## config.mk

```make
export PLATFORM = asap7
export DESIGN_NAME = way_set_flat
export DESIGN_NICKNAME = d
export VERILOG_FILES = /design/src/rtl/way_pkg.sv /design/src/rtl/way_set_if.sv /design/src/rtl/way_line_mem.sv /design/src/rtl/way_set.sv /design/src/flat_wrapper.sv
export SDC_FILE = /design/constraint.sdc
export NUM_CORES = 1
export LEC_CHECK = 0
export ABC_AREA = 0
export BUFFER_PORTS_ARGS = -buffer_cell BUFx3_ASAP7_75t_R
export CORE_MARGIN = 1.2
export CORE_UTILIZATION = 50
export CORNER = WC
export CTS_BUF_LIST = BUFx4_ASAP7_75t_R
export DETAILED_ROUTE_END_ITERATION = 6
export PLACE_DENSITY = 0.78
export SYNTH_ARGS = -nofsm -noshare
export SYNTH_HDL_FRONTEND = slang
export SYNTH_HIERARCHICAL = 1
export SYNTH_MINIMUM_KEEP_SIZE = 0
export SYNTH_SLANG_ARGS = --single-unit
```

## constraint.sdc

```tcl
# times in ps, capacitances in fF
create_clock -name clk -period 2040 [get_ports clk]
set_input_delay 306 -clock clk [delete_from_list [all_inputs] [get_ports clk]]
set_output_delay 306 -clock clk [all_outputs]
set_load 10 [all_outputs]
```

## src/rtl/way_pkg.sv

```systemverilog
// -----------------------------------------------------------------------------
// way_pkg
// Shared types and helpers for one way of a set-associative cache.
//   op_e     : request opcode, encoded as {cmp, write}
//   state_e  : controller states of way_set
//   idx_width: address width for a power-of-two count (at least 1 bit)
// -----------------------------------------------------------------------------
package way_pkg;

  typedef enum logic [1:0] {
    OP_READ      = 2'b00,
    OP_FILL      = 2'b01,
    OP_CMP_READ  = 2'b10,
    OP_CMP_WRITE = 2'b11
  } op_e;

  typedef enum logic [1:0] {
    S_IDLE  = 2'd0,
    S_DONE  = 2'd1,
    S_FLUSH = 2'd2,
    S_FDONE = 2'd3
  } state_e;

  // A single-entry array still needs a 1-bit select so ports stay legal.
  function automatic int idx_width(input int n);
    return (n > 1) ? $clog2(n) : 1;
  endfunction

endpackage

```

## src/rtl/way_set_if.sv

```systemverilog
// -----------------------------------------------------------------------------
// way_set_if
// Request/response bundle between the cache controller and one cache way.
//   master (controller): drives enable, cmp, write, index, word, tag, data_in,
//                        valid_in, flush; observes the response signals.
//   slave  (way_set)   : drives hit, dirty, tag_out, data_out, valid, ack,
//                        busy, flush_done.
// enable is held until ack, flush is held until flush_done (four-phase).
// -----------------------------------------------------------------------------
interface way_set_if #(
  parameter int DATA_W = 16,
  parameter int TAG_W  = 5,
  parameter int WORDS  = 4,
  parameter int SETS   = 8
);
  import way_pkg::*;

  localparam int WORD_W = idx_width(WORDS);
  localparam int IDX_W  = idx_width(SETS);

  logic              enable;
  logic              cmp;
  logic              write;
  logic [IDX_W-1:0]  index;
  logic [WORD_W-1:0] word;
  logic [TAG_W-1:0]  tag;
  logic [DATA_W-1:0] data_in;
  logic              valid_in;
  logic              flush;

  logic              hit;
  logic              dirty;
  logic [TAG_W-1:0]  tag_out;
  logic [DATA_W-1:0] data_out;
  logic              valid;
  logic              ack;
  logic              busy;
  logic              flush_done;

  modport master (
    output enable, cmp, write, index, word, tag, data_in, valid_in, flush,
    input  hit, dirty, tag_out, data_out, valid, ack, busy, flush_done
  );

  modport slave (
    input  enable, cmp, write, index, word, tag, data_in, valid_in, flush,
    output hit, dirty, tag_out, data_out, valid, ack, busy, flush_done
  );

endinterface

```

## src/rtl/way_line_mem.sv

```systemverilog
// -----------------------------------------------------------------------------
// way_line_mem
// Data (SETS x WORDS x DATA_W) and tag (SETS x TAG_W) storage for one way.
// One shared write address; data and tag have separate write enables.
// Reads are asynchronous, so the value seen in the write cycle is the
// pre-write contents.
//   clk     : write clock
//   we      : write w_data to data[index][word]
//   tag_we  : write w_tag to tag[index]
//   index   : line select (read and write)
//   word    : word select (read and write)
//   rd_data : data[index][word]
//   rd_tag  : tag[index]
// -----------------------------------------------------------------------------
module way_line_mem
  import way_pkg::*;
#(
  parameter int DATA_W = 16,
  parameter int TAG_W  = 5,
  parameter int WORDS  = 4,
  parameter int SETS   = 8,
  localparam int WORD_W = idx_width(WORDS),
  localparam int IDX_W  = idx_width(SETS)
) (
  input  logic              clk,
  input  logic              we,
  input  logic              tag_we,
  input  logic [IDX_W-1:0]  index,
  input  logic [WORD_W-1:0] word,
  input  logic [DATA_W-1:0] w_data,
  input  logic [TAG_W-1:0]  w_tag,
  output logic [DATA_W-1:0] rd_data,
  output logic [TAG_W-1:0]  rd_tag
);

  logic [DATA_W-1:0] data_mem [SETS][WORDS];
  logic [TAG_W-1:0]  tag_mem  [SETS];

  // NOTE: storage arrays carry no reset (line validity lives in resettable
  // flops elsewhere), and clocked state is always written with <= so every
  // flop samples pre-edge values.
  always_ff @(posedge clk) begin
    if (we)     data_mem[index][word] <= w_data;
    if (tag_we) tag_mem[index]        <= w_tag;
  end

  assign rd_data = data_mem[index][word];
  assign rd_tag  = tag_mem[index];

endmodule

```

## src/rtl/way_set.sv

```systemverilog
// -----------------------------------------------------------------------------
// way_set
// One way of a set-associative cache: SETS lines of WORDS words, with per-line
// tag, valid and dirty. Serves READ / FILL / CMP_READ / CMP_WRITE requests with
// one-cycle latency and runs a SETS-cycle flush sweep clearing valid/dirty.
//   clk   : clock, all state on the rising edge
//   rst_n : asynchronous active-low reset
//   bus   : way_set_if.slave request/response bundle
// Response values are captured at the accepting edge and held until the next
// request completes; ack, busy and flush_done decode the controller state.
// -----------------------------------------------------------------------------
module way_set
  import way_pkg::*;
#(
  parameter int DATA_W = 16,
  parameter int TAG_W  = 5,
  parameter int WORDS  = 4,
  parameter int SETS   = 8,
  localparam int IDX_W = idx_width(SETS)
) (
  input logic      clk,
  input logic      rst_n,
  way_set_if.slave bus
);

  localparam logic [IDX_W-1:0] LAST_LINE = IDX_W'(SETS - 1);

  state_e            state_q, state_d;
  logic [IDX_W-1:0]  cnt_q;
  logic [SETS-1:0]   valid_q, dirty_q;

  logic              hit_q, dirty_out_q, valid_out_q;
  logic [TAG_W-1:0]  tag_out_q;
  logic [DATA_W-1:0] data_out_q;

  op_e               op;
  logic              accept, tag_match, mem_we, tag_we;
  logic [DATA_W-1:0] rd_data;
  logic [TAG_W-1:0]  rd_tag;

  assign op        = op_e'({bus.cmp, bus.write});
  assign tag_match = valid_q[bus.index] && (rd_tag == bus.tag);
  // A compare-write that misses must leave the line untouched.
  assign mem_we    = accept && ((op == OP_FILL) || (op == OP_CMP_WRITE && tag_match));
  assign tag_we    = accept && (op == OP_FILL);

  way_line_mem #(
    .DATA_W (DATA_W),
    .TAG_W  (TAG_W),
    .WORDS  (WORDS),
    .SETS   (SETS)
  ) u_mem (
    .clk     (clk),
    .we      (mem_we),
    .tag_we  (tag_we),
    .index   (bus.index),
    .word    (bus.word),
    .w_data  (bus.data_in),
    .w_tag   (bus.tag),
    .rd_data (rd_data),
    .rd_tag  (rd_tag)
  );

  // NOTE: every signal assigned in this block gets a default first, so no
  // path through the case statement can infer a latch.
  always_comb begin
    state_d = state_q;
    accept  = 1'b0;
    unique case (state_q)
      S_IDLE: begin
        // flush has priority; a held request waits for the sweep to finish
        if (bus.flush) begin
          state_d = S_FLUSH;
        end else if (bus.enable) begin
          accept  = 1'b1;
          state_d = S_DONE;
        end
      end
      S_DONE:  if (!bus.enable)       state_d = S_IDLE;
      S_FLUSH: if (cnt_q == LAST_LINE) state_d = S_FDONE;
      S_FDONE: if (!bus.flush)        state_d = S_IDLE;
      default: state_d = S_IDLE;
    endcase
  end

  always_ff @(posedge clk or negedge rst_n) begin
    if (!rst_n) state_q <= S_IDLE;
    else        state_q <= state_d;
  end

  // Sweep pointer: restarts at 0 whenever idle and parks on the last line so
  // it only returns to 0 through the exit back to IDLE.
  always_ff @(posedge clk or negedge rst_n) begin
    if (!rst_n) begin
      cnt_q <= '0;
    end else if (state_q == S_IDLE) begin
      cnt_q <= '0;
    end else if (state_q == S_FLUSH && cnt_q != LAST_LINE) begin
      cnt_q <= cnt_q + IDX_W'(1);
    end
  end

  always_ff @(posedge clk or negedge rst_n) begin
    if (!rst_n) begin
      valid_q <= '0;
      dirty_q <= '0;
    end else if (state_q == S_FLUSH) begin
      valid_q[cnt_q] <= 1'b0;
      dirty_q[cnt_q] <= 1'b0;
    end else if (accept) begin
      if (op == OP_FILL) begin
        valid_q[bus.index] <= bus.valid_in;
        dirty_q[bus.index] <= 1'b0;
      end else if (op == OP_CMP_WRITE && tag_match) begin
        dirty_q[bus.index] <= 1'b1;
      end
    end
  end

  // Responses reflect the line as it was before this request's update.
  always_ff @(posedge clk or negedge rst_n) begin
    if (!rst_n) begin
      hit_q       <= 1'b0;
      dirty_out_q <= 1'b0;
      valid_out_q <= 1'b0;
      tag_out_q   <= '0;
      data_out_q  <= '0;
    end else if (accept) begin
      hit_q       <= bus.cmp && tag_match;
      dirty_out_q <= dirty_q[bus.index];
      valid_out_q <= valid_q[bus.index];
      tag_out_q   <= rd_tag;
      data_out_q  <= rd_data;
    end
  end

  assign bus.hit        = hit_q;
  assign bus.dirty      = dirty_out_q;
  assign bus.valid      = valid_out_q;
  assign bus.tag_out    = tag_out_q;
  assign bus.data_out   = data_out_q;
  assign bus.ack        = (state_q == S_DONE);
  assign bus.busy       = (state_q != S_IDLE);
  assign bus.flush_done = (state_q == S_FDONE);

endmodule
```

## src/flat_wrapper.sv

```systemverilog
// flat-port wrapper written by rule: the top's interface ports become plain ports
module way_set_flat import way_pkg::*;
#(
  parameter int DATA_W = 16,
  parameter int TAG_W  = 5,
  parameter int WORDS  = 4,
  parameter int SETS   = 8,
  localparam int IDX_W = idx_width(SETS)
)
  (clk, rst_n, bus_enable, bus_cmp, bus_write, bus_index, bus_word, bus_tag, bus_data_in, bus_valid_in, bus_flush, bus_hit, bus_dirty, bus_tag_out, bus_data_out, bus_valid, bus_ack, bus_busy, bus_flush_done);
  way_set_if #(.DATA_W(DATA_W), .TAG_W(TAG_W), .WORDS(WORDS), .SETS(SETS)) bus_i ();
  input logic clk;
  input logic rst_n;
  input wire logic [$bits(bus_i.enable)-1:0] bus_enable;
  input wire logic [$bits(bus_i.cmp)-1:0] bus_cmp;
  input wire logic [$bits(bus_i.write)-1:0] bus_write;
  input wire logic [$bits(bus_i.index)-1:0] bus_index;
  input wire logic [$bits(bus_i.word)-1:0] bus_word;
  input wire logic [$bits(bus_i.tag)-1:0] bus_tag;
  input wire logic [$bits(bus_i.data_in)-1:0] bus_data_in;
  input wire logic [$bits(bus_i.valid_in)-1:0] bus_valid_in;
  input wire logic [$bits(bus_i.flush)-1:0] bus_flush;
  output wire logic [$bits(bus_i.hit)-1:0] bus_hit;
  output wire logic [$bits(bus_i.dirty)-1:0] bus_dirty;
  output wire logic [$bits(bus_i.tag_out)-1:0] bus_tag_out;
  output wire logic [$bits(bus_i.data_out)-1:0] bus_data_out;
  output wire logic [$bits(bus_i.valid)-1:0] bus_valid;
  output wire logic [$bits(bus_i.ack)-1:0] bus_ack;
  output wire logic [$bits(bus_i.busy)-1:0] bus_busy;
  output wire logic [$bits(bus_i.flush_done)-1:0] bus_flush_done;
  assign bus_i.enable = bus_enable;
  assign bus_i.cmp = bus_cmp;
  assign bus_i.write = bus_write;
  assign bus_i.index = bus_index;
  assign bus_i.word = bus_word;
  assign bus_i.tag = bus_tag;
  assign bus_i.data_in = bus_data_in;
  assign bus_i.valid_in = bus_valid_in;
  assign bus_i.flush = bus_flush;
  assign bus_hit = bus_i.hit;
  assign bus_dirty = bus_i.dirty;
  assign bus_tag_out = bus_i.tag_out;
  assign bus_data_out = bus_i.data_out;
  assign bus_valid = bus_i.valid;
  assign bus_ack = bus_i.ack;
  assign bus_busy = bus_i.busy;
  assign bus_flush_done = bus_i.flush_done;
  way_set #(.DATA_W(DATA_W), .TAG_W(TAG_W), .WORDS(WORDS), .SETS(SETS)) u_core (.clk(clk), .rst_n(rst_n), .bus(bus_i));
endmodule
```

==> metrics.cfg, run 1 <==
[run_status]
outcome=completed

[power_and_ir_drop]
ir_worst_vdd_v=0.000581
powerDensity_nw_per_um2=1660
p_switching_w=0.000195
cellInternalPower_w=0.000486
p_seq_frac=0.497
p_comb_frac=0.211
p_clk_frac=0.292
p_leak_nw=4810
switching_share=0.284

[route]
wire_per_inst_um=2.48
dr.pass1.iters=5
dr.first_iter.drc_count=705
vias=26800
vias_per_cell=7.88
routed_wl_um=8410
ant_nets=0
drc_errors=0

[critical_path]
crit_chain=BUFx3, AND2x4, NAND2x1, OA22x2, OA211x2, NAND2x1, XNOR2x2, AND4x1, AND5x1, OA31x2, OR2x2, INVx1, OR3x1, OR3x1, BUFx2, NAND2x1, OA21x2
crit_buf_inv=3
cp.required_ps=2172
critPathCaptureType=flop
critPathArrivalTime_ps=1395
critical_path.top_delay_family=simple AND/OR/NAND/NOR gates
path_max_fanout=72
regToRegStartpoint=u_core/u_mem/tag_mem[4][2]
reg2reg_depth=15
critPathKind=in2reg
cp-startpoint=bus_index[1]
cpPeakStageDelay_ps=121
crit_cells=17
rrSetupSlack_ps=1078
startpoint_type=input port
crit_top_cell=NAND2x1
r2r-end=u_core/u_mem/data_mem[2][55]
slowest_stage=AND2x4

[hold_path]
worstHoldPathCells=1
holdPathEnd=u_core/bus.dirty
holdCritStartpoint=u_core/bus.dirty
hold_class=reg2reg

[synth]
synth_flop_cell=DFFHQNx1
syn_area_per_cell_um2=0.130
synthArstFlopShare=0.0754
synthCells=3084
yosysUniqueCellTypes=42
synth_xor_area_frac=0.00200
synth_comb_area_leader=simple AND/OR/NAND/NOR gates
ys_seq_elements=597
yosysWarnings=34
synthAdderAreaFrac=0.000327
synth-simple-area-share=0.263
synth_area_um2=402
seq_area_frac_synth=0.443
synth_compound_area_frac=0.217

[clock_tree]
clk_latency_ps=167
clock_sinks=597
cts_tree=built
postCtsHoldBufs=0
ctsResizeCount=0
clockBufferDepth=3
cts_root_buf=BUFx4
cts.clk_slew.worst_paths_ps=27
numCtsBuffers=102
cts_setup_buffers=0
h-tree-depth=3

[finish]
utilization=0.522
area_growth_pct=3.17
mostFrequentLayoutCell=NAND2x1
antenna_cells=0
layout-drive-gt1-share=0.232
layout_common_cells=NAND2x1, DFFHQNx1, AO21x1
post-route-cell-area_um2=414
finalNetCount=3094
num-fill-cells=4007

[timing]
post-route-period-util=0.619
worstMarginPinSlew_ps=270
drv_slew=0
skew_ps=14.4
relSlewSlack=0.157
setup_viol=0
period_minus_slack_ps=1263
hold_violations=0
rsz0062_at_grt=no
max_freq_mhz=792
fin_setup_tns_ps=0

[floorplan]
start_util=0.506
die_h_um=30.7
pin_count=60
coreArea_um2=795
die_w_um=30.7
placementRows=104
dieArea_um2=945

[global_routing]
first_global_vias=23400
grt_max_degree=92
gr-usage-all-layers=0.105
grt_pass1_wl_um=12700
grt_overflow=0

[flow_run]
cap_viol_max_count=0

[placement]
portBuffers=59
globalplace.congestion=0.565
place_area_um2=398
hpwlAfterDp_um=5040

==> area by class of cell <==
| type | count | area, um^2 | area share |
|---|---|---|---|
| clock buffers | 146 | 14.9 | 0.0360 |
| clock inverters | 30 | 1.79 | 0.00433 |
| inverters | 177 | 7.93 | 0.0191 |
| multi-input cells | 2042 | 194 | 0.468 |
| flip-flops and latches | 597 | 178 | 0.430 |
| well taps | 261 | 7.61 | 0.0184 |
| tie cells | 45 | 1.97 | 0.00475 |
| repair buffers | 96 | 8.27 | 0.0199 |
==> metrics by stage <==
stage / total power [W] / setup slack [ps] / std cells / hold WS, ps
after CTS: 0.000686 / 809 / 3394 / 86.5
after detailed placement: 0.000494 / 639 / 3218 / 86.7
after floorplan: 0.000474 / 902 / 3128 / 81.2
after global routing: 0.000704 / 769 / 3394 / 90.2
after global placement: 0.000493 / 643 / 3218 / 86.6
final: 0.000686 / 777 / 3394 / 88.3
==> registers in the layout, indices dropped and copies added (netlist names) <==
| name | count |
|---|---|
| u_core/u_mem/data_mem | 512 |
| u_core/u_mem/tag_mem | 40 |
| u_core/bus.data_out | 16 |
| u_core/dirty_q | 8 |
| u_core/valid_q | 8 |
| u_core/bus.tag_out | 5 |
| u_core/cnt_q | 3 |
| u_core/state_q | 2 |
| u_core/bus.dirty | 1 |
| u_core/bus.hit | 1 |
| u_core/bus.valid | 1 |
==> power groups by stage <==
| stage | Clock (W) | Sequential, W | Combinational [W] |
|---|---|---|---|
| floorplan | 0 | 0.000347 | 0.000127 |
| global placement | 0 | 0.000350 | 0.000143 |
| detailed placement | 0 | 0.000350 | 0.000144 |
| CTS | 0.000201 | 0.000341 | 0.000144 |
| global route | 0.000211 | 0.000342 | 0.000150 |
| finish | 0.000200 | 0.000341 | 0.000145 |
==> routing by layer <==
layer | vias up | GRT usage | routed length [um]
M7 | - | 0 | 0
M6 | 0 | 0 | 0
M5 | 0 | 0.0205 | 154
M4 | 151 | 0.0210 | 922
M3 | 1698 | 0.209 | 3990
M2 | 14600 | 0.260 | 3350
M1 | 10300 | - | -
==> cells by family (layout without fill, tap and decap cells) <==
group                      Yosys count  in the layout
and+or+nand+nor                   1179           1179
adders and majority gates            1              1
xor gates and xnor gates             5              5
DFF                                597            597
AOI/OAI and AO/OA                  857            857
other                                1             45
buffers and inverters              444            449
==> worst max-delay path by stage <==
stage,endpoint,slack (ps)
after floorplan,u_core/u_mem/data_mem[4][49],902
after global placement,u_core/u_mem/data_mem[2][49],643
after detailed placement,u_core/u_mem/data_mem[2][54],639
after CTS,u_core/u_mem/data_mem[2][55],809
after global routing,u_core/u_mem/data_mem[2][60],769
final,u_core/u_mem/data_mem[2][55],777
==> synthesized netlist by cell type (2+ instances only) <==
library cell | instances | area, um^2
NAND2x1 | 562 | 49.2
DFFHQNx1 | 552 | 161
AO21x1 | 449 | 39.3
NOR2x1 | 413 | 36.1
BUFx2 | 181 | 13.2
INVx1 | 173 | 7.57
OA21x2 | 168 | 17.1
OA211x2 | 136 | 15.9
BUFx3 | 68 | 5.95
AO33x2 | 64 | 9.33
OR4x1 | 53 | 5.41
DFFASRHQNx1 | 45 | 17.1
AND2x2 | 35 | 3.06
OR3x1 | 33 | 2.89
AND4x1 | 19 | 1.94
AND3x1 | 17 | 1.49
OR5x1 | 16 | 1.87
AND4x2 | 11 | 1.28
OA22x2 | 11 | 1.60
OAI21x1 | 9 | 1.05
OR2x2 | 9 | 0.787
BUFx4f | 8 | 0.933
AOI21x1 | 7 | 0.816
BUFx6f | 7 | 1.02
OA222x2 | 5 | 0.875
XNOR2x2 | 5 | 0.802
AO32x1 | 4 | 0.467
BUFx12f | 3 | 0.787
INVx2 | 3 | 0.175
AND2x4 | 2 | 0.292
AND5x1 | 2 | 0.233
NAND2x2 | 2 | 0.292
OA31x2 | 2 | 0.437
OAI22x1 | 2 | 0.292
(Power assumes the default switching activity.)
==> inputs of run 2 (changes only) <==
--- a/config.mk
+++ b/config.mk
@@ -12,7 +12,7 @@
 export CORNER = WC
 export CTS_BUF_LIST = BUFx4_ASAP7_75t_R
 export DETAILED_ROUTE_END_ITERATION = 6
-export PLACE_DENSITY = 0.78
+export PLACE_DENSITY = 0.81
 export SYNTH_ARGS = -nofsm -noshare
 export SYNTH_HDL_FRONTEND = slang
 export SYNTH_HIERARCHICAL = 1
==> constraint.sdc (replaced) <==
# times in ps, capacitances in fF
create_clock -name clk -period 1095 [get_ports clk]
set_input_delay 164.25 -clock clk [delete_from_list [all_inputs] [get_ports clk]]
set_output_delay 164.25 -clock clk [all_outputs]
set_load 10 [all_outputs]
==> metrics.cfg, run 2 (synthesis results as in run 1) <==
[run_status]
outcome=completed

[finish]
utilization=0.523  ; +0.00128
antenna_cells=0  ; unchanged
largest_register_ffs=512  ; unchanged
area_growth_pct=3.42
layout-drive-gt1-share=0.233  ; +0.00103
layout_common_cells=NAND2x1, DFFHQNx1, AO21x1
top_register=u_core/u_mem/data_mem
finalNetCount=3109  ; +0.48%
mostFrequentLayoutCell=NAND2x1

[floorplan]
placementRows=104  ; unchanged
die_h_um=30.7  ; unchanged
dieArea_um2=945  ; unchanged
start_util=0.506  ; unchanged
pin_count=60  ; unchanged
coreArea_um2=795  ; unchanged
die_w_um=30.7  ; unchanged

[clock_tree]
numCtsBuffers=100  ; -2.0%
clockBufferDepth=3  ; unchanged
cts.clk_slew.worst_paths_ps=27  ; about the same
ctsResizeCount=0  ; unchanged
clk_latency_ps=166  ; about the same
cts_tree=built
postCtsHoldBufs=0  ; unchanged
clock_sinks=597  ; unchanged
cts_root_buf=BUFx4
h-tree-depth=3  ; unchanged
cts_setup_buffers=0  ; unchanged

[route]
ant_nets=0  ; unchanged
drc_errors=0  ; unchanged
wire_per_inst_um=2.43  ; -1.9%
dr.first_iter.drc_count=745  ; +5.7%
vias_per_cell=7.87  ; -0.21%
dr.pass1.iters=4  ; -1
vias=26700  ; -0.24%
routed_wl_um=8250  ; -1.9%

[placement]
globalplace.congestion=0.576  ; +1.9%
portBuffers=59  ; unchanged
hpwlAfterDp_um=5070  ; +0.58%
post-place-ws_ps=54.5  ; -584 ps

[power_and_ir_drop]
p_seq_frac=0.503  ; +0.006
cellInternalPower_w=0.000898  ; +85%
ir_worst_vdd_v=0.000885  ; +52%
switching_share=0.284  ; -0.000872
p_comb_frac=0.212  ; about the same
p_clk_frac=0.285  ; -0.007
p_leak_nw=4890  ; +1.6%
powerDensity_nw_per_um2=3030  ; +83%
p_switching_w=0.000357  ; +83%

[timing]
skew_ps=13.8  ; -0.578 ps
period_minus_slack_ps=896
hold_violations=0  ; unchanged
relSlewSlack=0.133  ; -0.0247
fin_ws_ps=199  ; -578 ps
post-route-period-util=0.818
fin_setup_tns_ps=0  ; unchanged
setup_viol=0  ; unchanged
rsz0062_at_grt=no
worstMarginPinSlew_ps=278  ; +7.91 ps
max_freq_mhz=1120
drv_slew=0  ; unchanged

[critical_path]
critPathCaptureType=flop
critPathKind=in2reg
rrSetupSlack_ps=256  ; -822 ps
crit_top_cell=NAND2x1
cpPeakStageDelay_ps=124  ; +4 ps
crit_buf_inv=2  ; -1
critPathArrivalTime_ps=1028  ; -367 ps
path_max_fanout=32  ; -56%
crit_chain=BUFx3, AND2x4, NAND2x1, OA22x2, OA211x2, NAND2x1, XNOR2x2, AND4x1, AND5x1, OA31x2, OR2x2, INVx1, OR3x1, OR2x2, NAND2x1, OA21x2
r2r-end=u_core/u_mem/data_mem[6][58]
reg2reg_depth=14  ; -1
crit_cells=16  ; -1
cp.required_ps=1228  ; -944 ps
cp-startpoint=bus_index[2]
setup.worst_path.end=u_core/u_mem/data_mem[6][58]
regToRegStartpoint=u_core/u_mem/tag_mem[5][1]
slowest_stage=OR2x2
critical_path.top_delay_family=simple AND/OR/NAND/NOR gates
startpoint_type=input port

[global_routing]
grt_overflow=0  ; unchanged
grt_max_degree=81  ; -12%
first_global_vias=23700  ; +1.2%
grt_pass1_wl_um=12500  ; -1.2%
gr-usage-all-layers=0.103  ; -0.00202

[hold_path]
hold_class=in2async

[flow_run]
cap_viol_max_count=0  ; unchanged

==> run 2: layout make-up <==
| class | count | area (um^2) |
|---|---|---|
| Sequential cell | 597 | 178 |
| Clock inverter | 16 | 0.991 |
| Fill cell | 3798 | 379 |
| Inverter | 177 | 7.93 |
| Clock buffer | 142 | 14.5 |
| Tie cell | 45 | 1.97 |
| Multi-Input combinational cell | 2042 | 194 |
| Tap cell | 261 | 7.61 |
| Timing Repair Buffer | 113 | 10.5 |
==> run 2: layer usage <==
metal / global-route usage / routed length, um / vias to the layer above
M1: - / - / 10300
M4: 0.0208 / 895 / 154
M6: 0 / 1 / 0
M2: 0.252 / 3240 / 14600
M3: 0.208 / 3960 / 1652
M7: 0 / 0 / -
M5: 0.0198 / 151 / 2
==> run 2: worst min-delay path by stage <==
stage | start | to | slack [ps] | cells past startpoint
6_report | rst_n | u_core/state_q[0] | 35 | 1
5_1_grt | rst_n | u_core/state_q[0] | 24 | 1
3_5_place_dp | u_core/bus.dirty | u_core/bus.dirty | 86 | 1
2_1_floorplan | u_core/bus.dirty | u_core/bus.dirty | 81 | 1
4_1_cts | rst_n | u_core/valid_q[4] | 28 | 1
3_3_place_gp | u_core/bus.dirty | u_core/bus.dirty | 87 | 1
==> run 2: per-stage QoR <==
step / cells / hold WS (ps) / cell area, um^2 / total power, W
global route: 3393 / 23.8 / 415 / 0.00129
CTS: 3393 / 28.0 / 415 / 0.00126
finish: 3393 / 35.3 / 415 / 0.00126
global placement: 3235 / 86.7 / 400 / 0.000914
detailed placement: 3235 / 86.3 / 400 / 0.000916
floorplan: 3128 / 81.2 / 404 / 0.000880
==> run 2: power by group through the flow <==
stage	Clock, W	Sequential (W)	Combinational, W
floorplan	0	0.000646	0.000234
global placement	0	0.000651	0.000262
detailed placement	0	0.000651	0.000265
CTS	0.000359	0.000634	0.000266
global route	0.000379	0.000636	0.000277
finish	0.000359	0.000634	0.000267
==> inputs of run 3 (changes only) <==
==> constraint.sdc (replaced) <==
# times in ps, capacitances in fF
create_clock -name clk -period 808 [get_ports clk]
set_input_delay 121.2 -clock clk [delete_from_list [all_inputs] [get_ports clk]]
set_output_delay 121.2 -clock clk [all_outputs]
set_load 10 [all_outputs]
==> metrics.cfg, run 3 (synthesis results as in run 1) <==
[timing]
post-route-period-util=0.930
fin_ws_ps=56.5  ; -143 ps
setup_viol=0  ; unchanged
drv_slew=0  ; unchanged
skew_ps=15.4  ; +1.62 ps
hold_slack_ps=13.6  ; -21.7 ps
fin_setup_tns_ps=0  ; unchanged
rsz0062_at_grt=no
worstMarginPinSlew_ps=281  ; +3.31 ps
relSlewSlack=0.122  ; -0.0103
period_minus_slack_ps=752
hold_violations=0  ; unchanged
max_freq_mhz=1330

[global_routing]
grt_use_m3=0.212  ; +0.00469
grt_pass1_wl_um=12900  ; +3.1%
grt_max_degree=84  ; +3.7%
busiest_layer=M2
grt_overflow=0  ; unchanged
gr-usage-all-layers=0.107  ; +0.00359
grtUsagem2=0.259  ; +0.00701
first_global_vias=24300  ; +2.6%
m4_usage=0.0281  ; +0.00732

[finish]
area_growth_pct=6.72
antenna_cells=0  ; unchanged
layout_common_cells=DFFHQNx1, NAND2x1, AO21x1
layout-drive-gt1-share=0.267  ; +0.0335
finalNetCount=3200  ; +2.9%
top_register=u_core/u_mem/data_mem
utilization=0.539  ; +0.0167
instances_no_fill=3494  ; +3.0%
largest_register_ffs=512  ; unchanged
mostFrequentLayoutCell=DFFHQNx1

[floorplan]
coreArea_um2=795  ; unchanged
dieArea_um2=945  ; unchanged
die_w_um=30.7  ; unchanged
placementRows=104  ; unchanged
die_h_um=30.7  ; unchanged
start_util=0.506  ; unchanged
pin_count=60  ; unchanged

[critical_path]
startpoint_type=flop
setup.worst_path.end=u_core/u_mem/data_mem[2][63]
r2r-end=u_core/u_mem/data_mem[2][63]
cp-startpoint=u_core/u_mem/tag_mem[5][1]
critPathCaptureType=flop
reg2reg_depth=15  ; +1
critPathKind=reg2reg
critPathArrivalTime_ps=889  ; -140 ps
path_max_fanout=16  ; -50%
rrSetupSlack_ps=56  ; -200 ps
cp.required_ps=945  ; -283 ps
regToRegStartpoint=u_core/u_mem/tag_mem[5][1]

[clock_tree]
numCtsBuffers=101  ; +1.0%
cts_root_buf=BUFx4
h-tree-depth=3  ; unchanged
clk_latency_ps=165  ; about the same
cts.clk_slew.worst_paths_ps=29  ; +2 ps
clock_sinks=597  ; unchanged
cts_tree=built
clockBufferDepth=3  ; unchanged
ctsResizeCount=0  ; unchanged

[route]
routed_wl_um=8520  ; +3.3%
drc_errors=0  ; unchanged
vias=27000  ; +1.3%
dr.pass1.iters=4  ; unchanged
dr.first_iter.drc_count=714  ; -4.2%
ant_nets=0  ; unchanged
vias_per_cell=7.74  ; -1.7%
wire_per_inst_um=2.44  ; +0.28%

[power_and_ir_drop]
ir_worst_vdd_v=0.00164  ; +85%
p_leak_nw=5270  ; +7.8%
powerDensity_nw_per_um2=4040  ; +33%

[placement]
dpl.cell_count=3316  ; +2.5%
hpwlAfterDp_um=5420  ; +6.9%
portBuffers=59  ; unchanged
globalplace.congestion=0.571  ; -0.82%
post-place-ws_ps=-45.3  ; -99.8 ps

[flow_run]
cap_viol_max_count=0  ; unchanged

[run_status]
outcome=completed

[hold_path]
hold_class=in2async

==> run 3: power by group <==
part	total [W]	switching (W)	leakage, nW	internal [W]
registers	0.000859	0.0000520	1960	0.000805
logic	0.000368	0.000197	3040	0.000168
clock network	0.000507	0.000241	264	0.000266
==> run 3: cell type report <==
type                       count  area (um^2)
clock buffer                 153         15.6
sequential                   597          178
tie                           45         1.97
timing repair buffer         203         20.9
multi-input combinational   2042          196
tap                          261         7.61
fill                        3738          366
clock inverter                16        0.962
inverter                     177         7.95
==> run 3: per-stage QoR <==
step / total power, W / cell area, um^2
floorplan: 0.00119 / 409
global placement: 0.00124 / 411
detailed placement: 0.00125 / 411
CTS: 0.00173 / 429
global route: 0.00178 / 429
finish: 0.00173 / 429
==> run 3: how the worst min path moves through the flow <==
stage                     startpoint                end  slack (ps)
floorplan           u_core/bus.dirty   u_core/bus.dirty          81
global placement    u_core/bus.dirty   u_core/bus.dirty          85
detailed placement  u_core/bus.dirty   u_core/bus.dirty          86
CTS                       bus_enable  u_core/state_q[0]           3
global route                   rst_n    u_core/cnt_q[0]           3
finish                         rst_n    u_core/cnt_q[0]          14
==> run 3: per-layer routing <==
layer  part of all wire  wire [um]  vias up
M7                    0          0        -
M6                    0          0        0
M5                0.021        183        0
M4                 0.12        983      177
M3                 0.47       4030     1628
M2                 0.39       3320    14700
M1                    -          -    10500
==> run 3: worst max-delay path: stages (launching register included) <==
cell and delay [ps]:
DFFHQNx1 88, OR3x1 52, OA21x2 30, OA222x2 49, NAND2x1 25, XNOR2x2 44, AND4x1 44, AND5x1 56
OA31x2 45, OR2x2 37, INVx2 17, OR3x1 62, OR3x2 69, BUFx6f 43, NAND2x1 22, OA21x2 34
==> run 3: timing repair <==
item / in CTS / in global routing
hold endpoints to repair: 68 / 1
setup buffers: 0 / 0
hold buffers: 8 / 1
endpoints found under the setup margin: 0 / 0
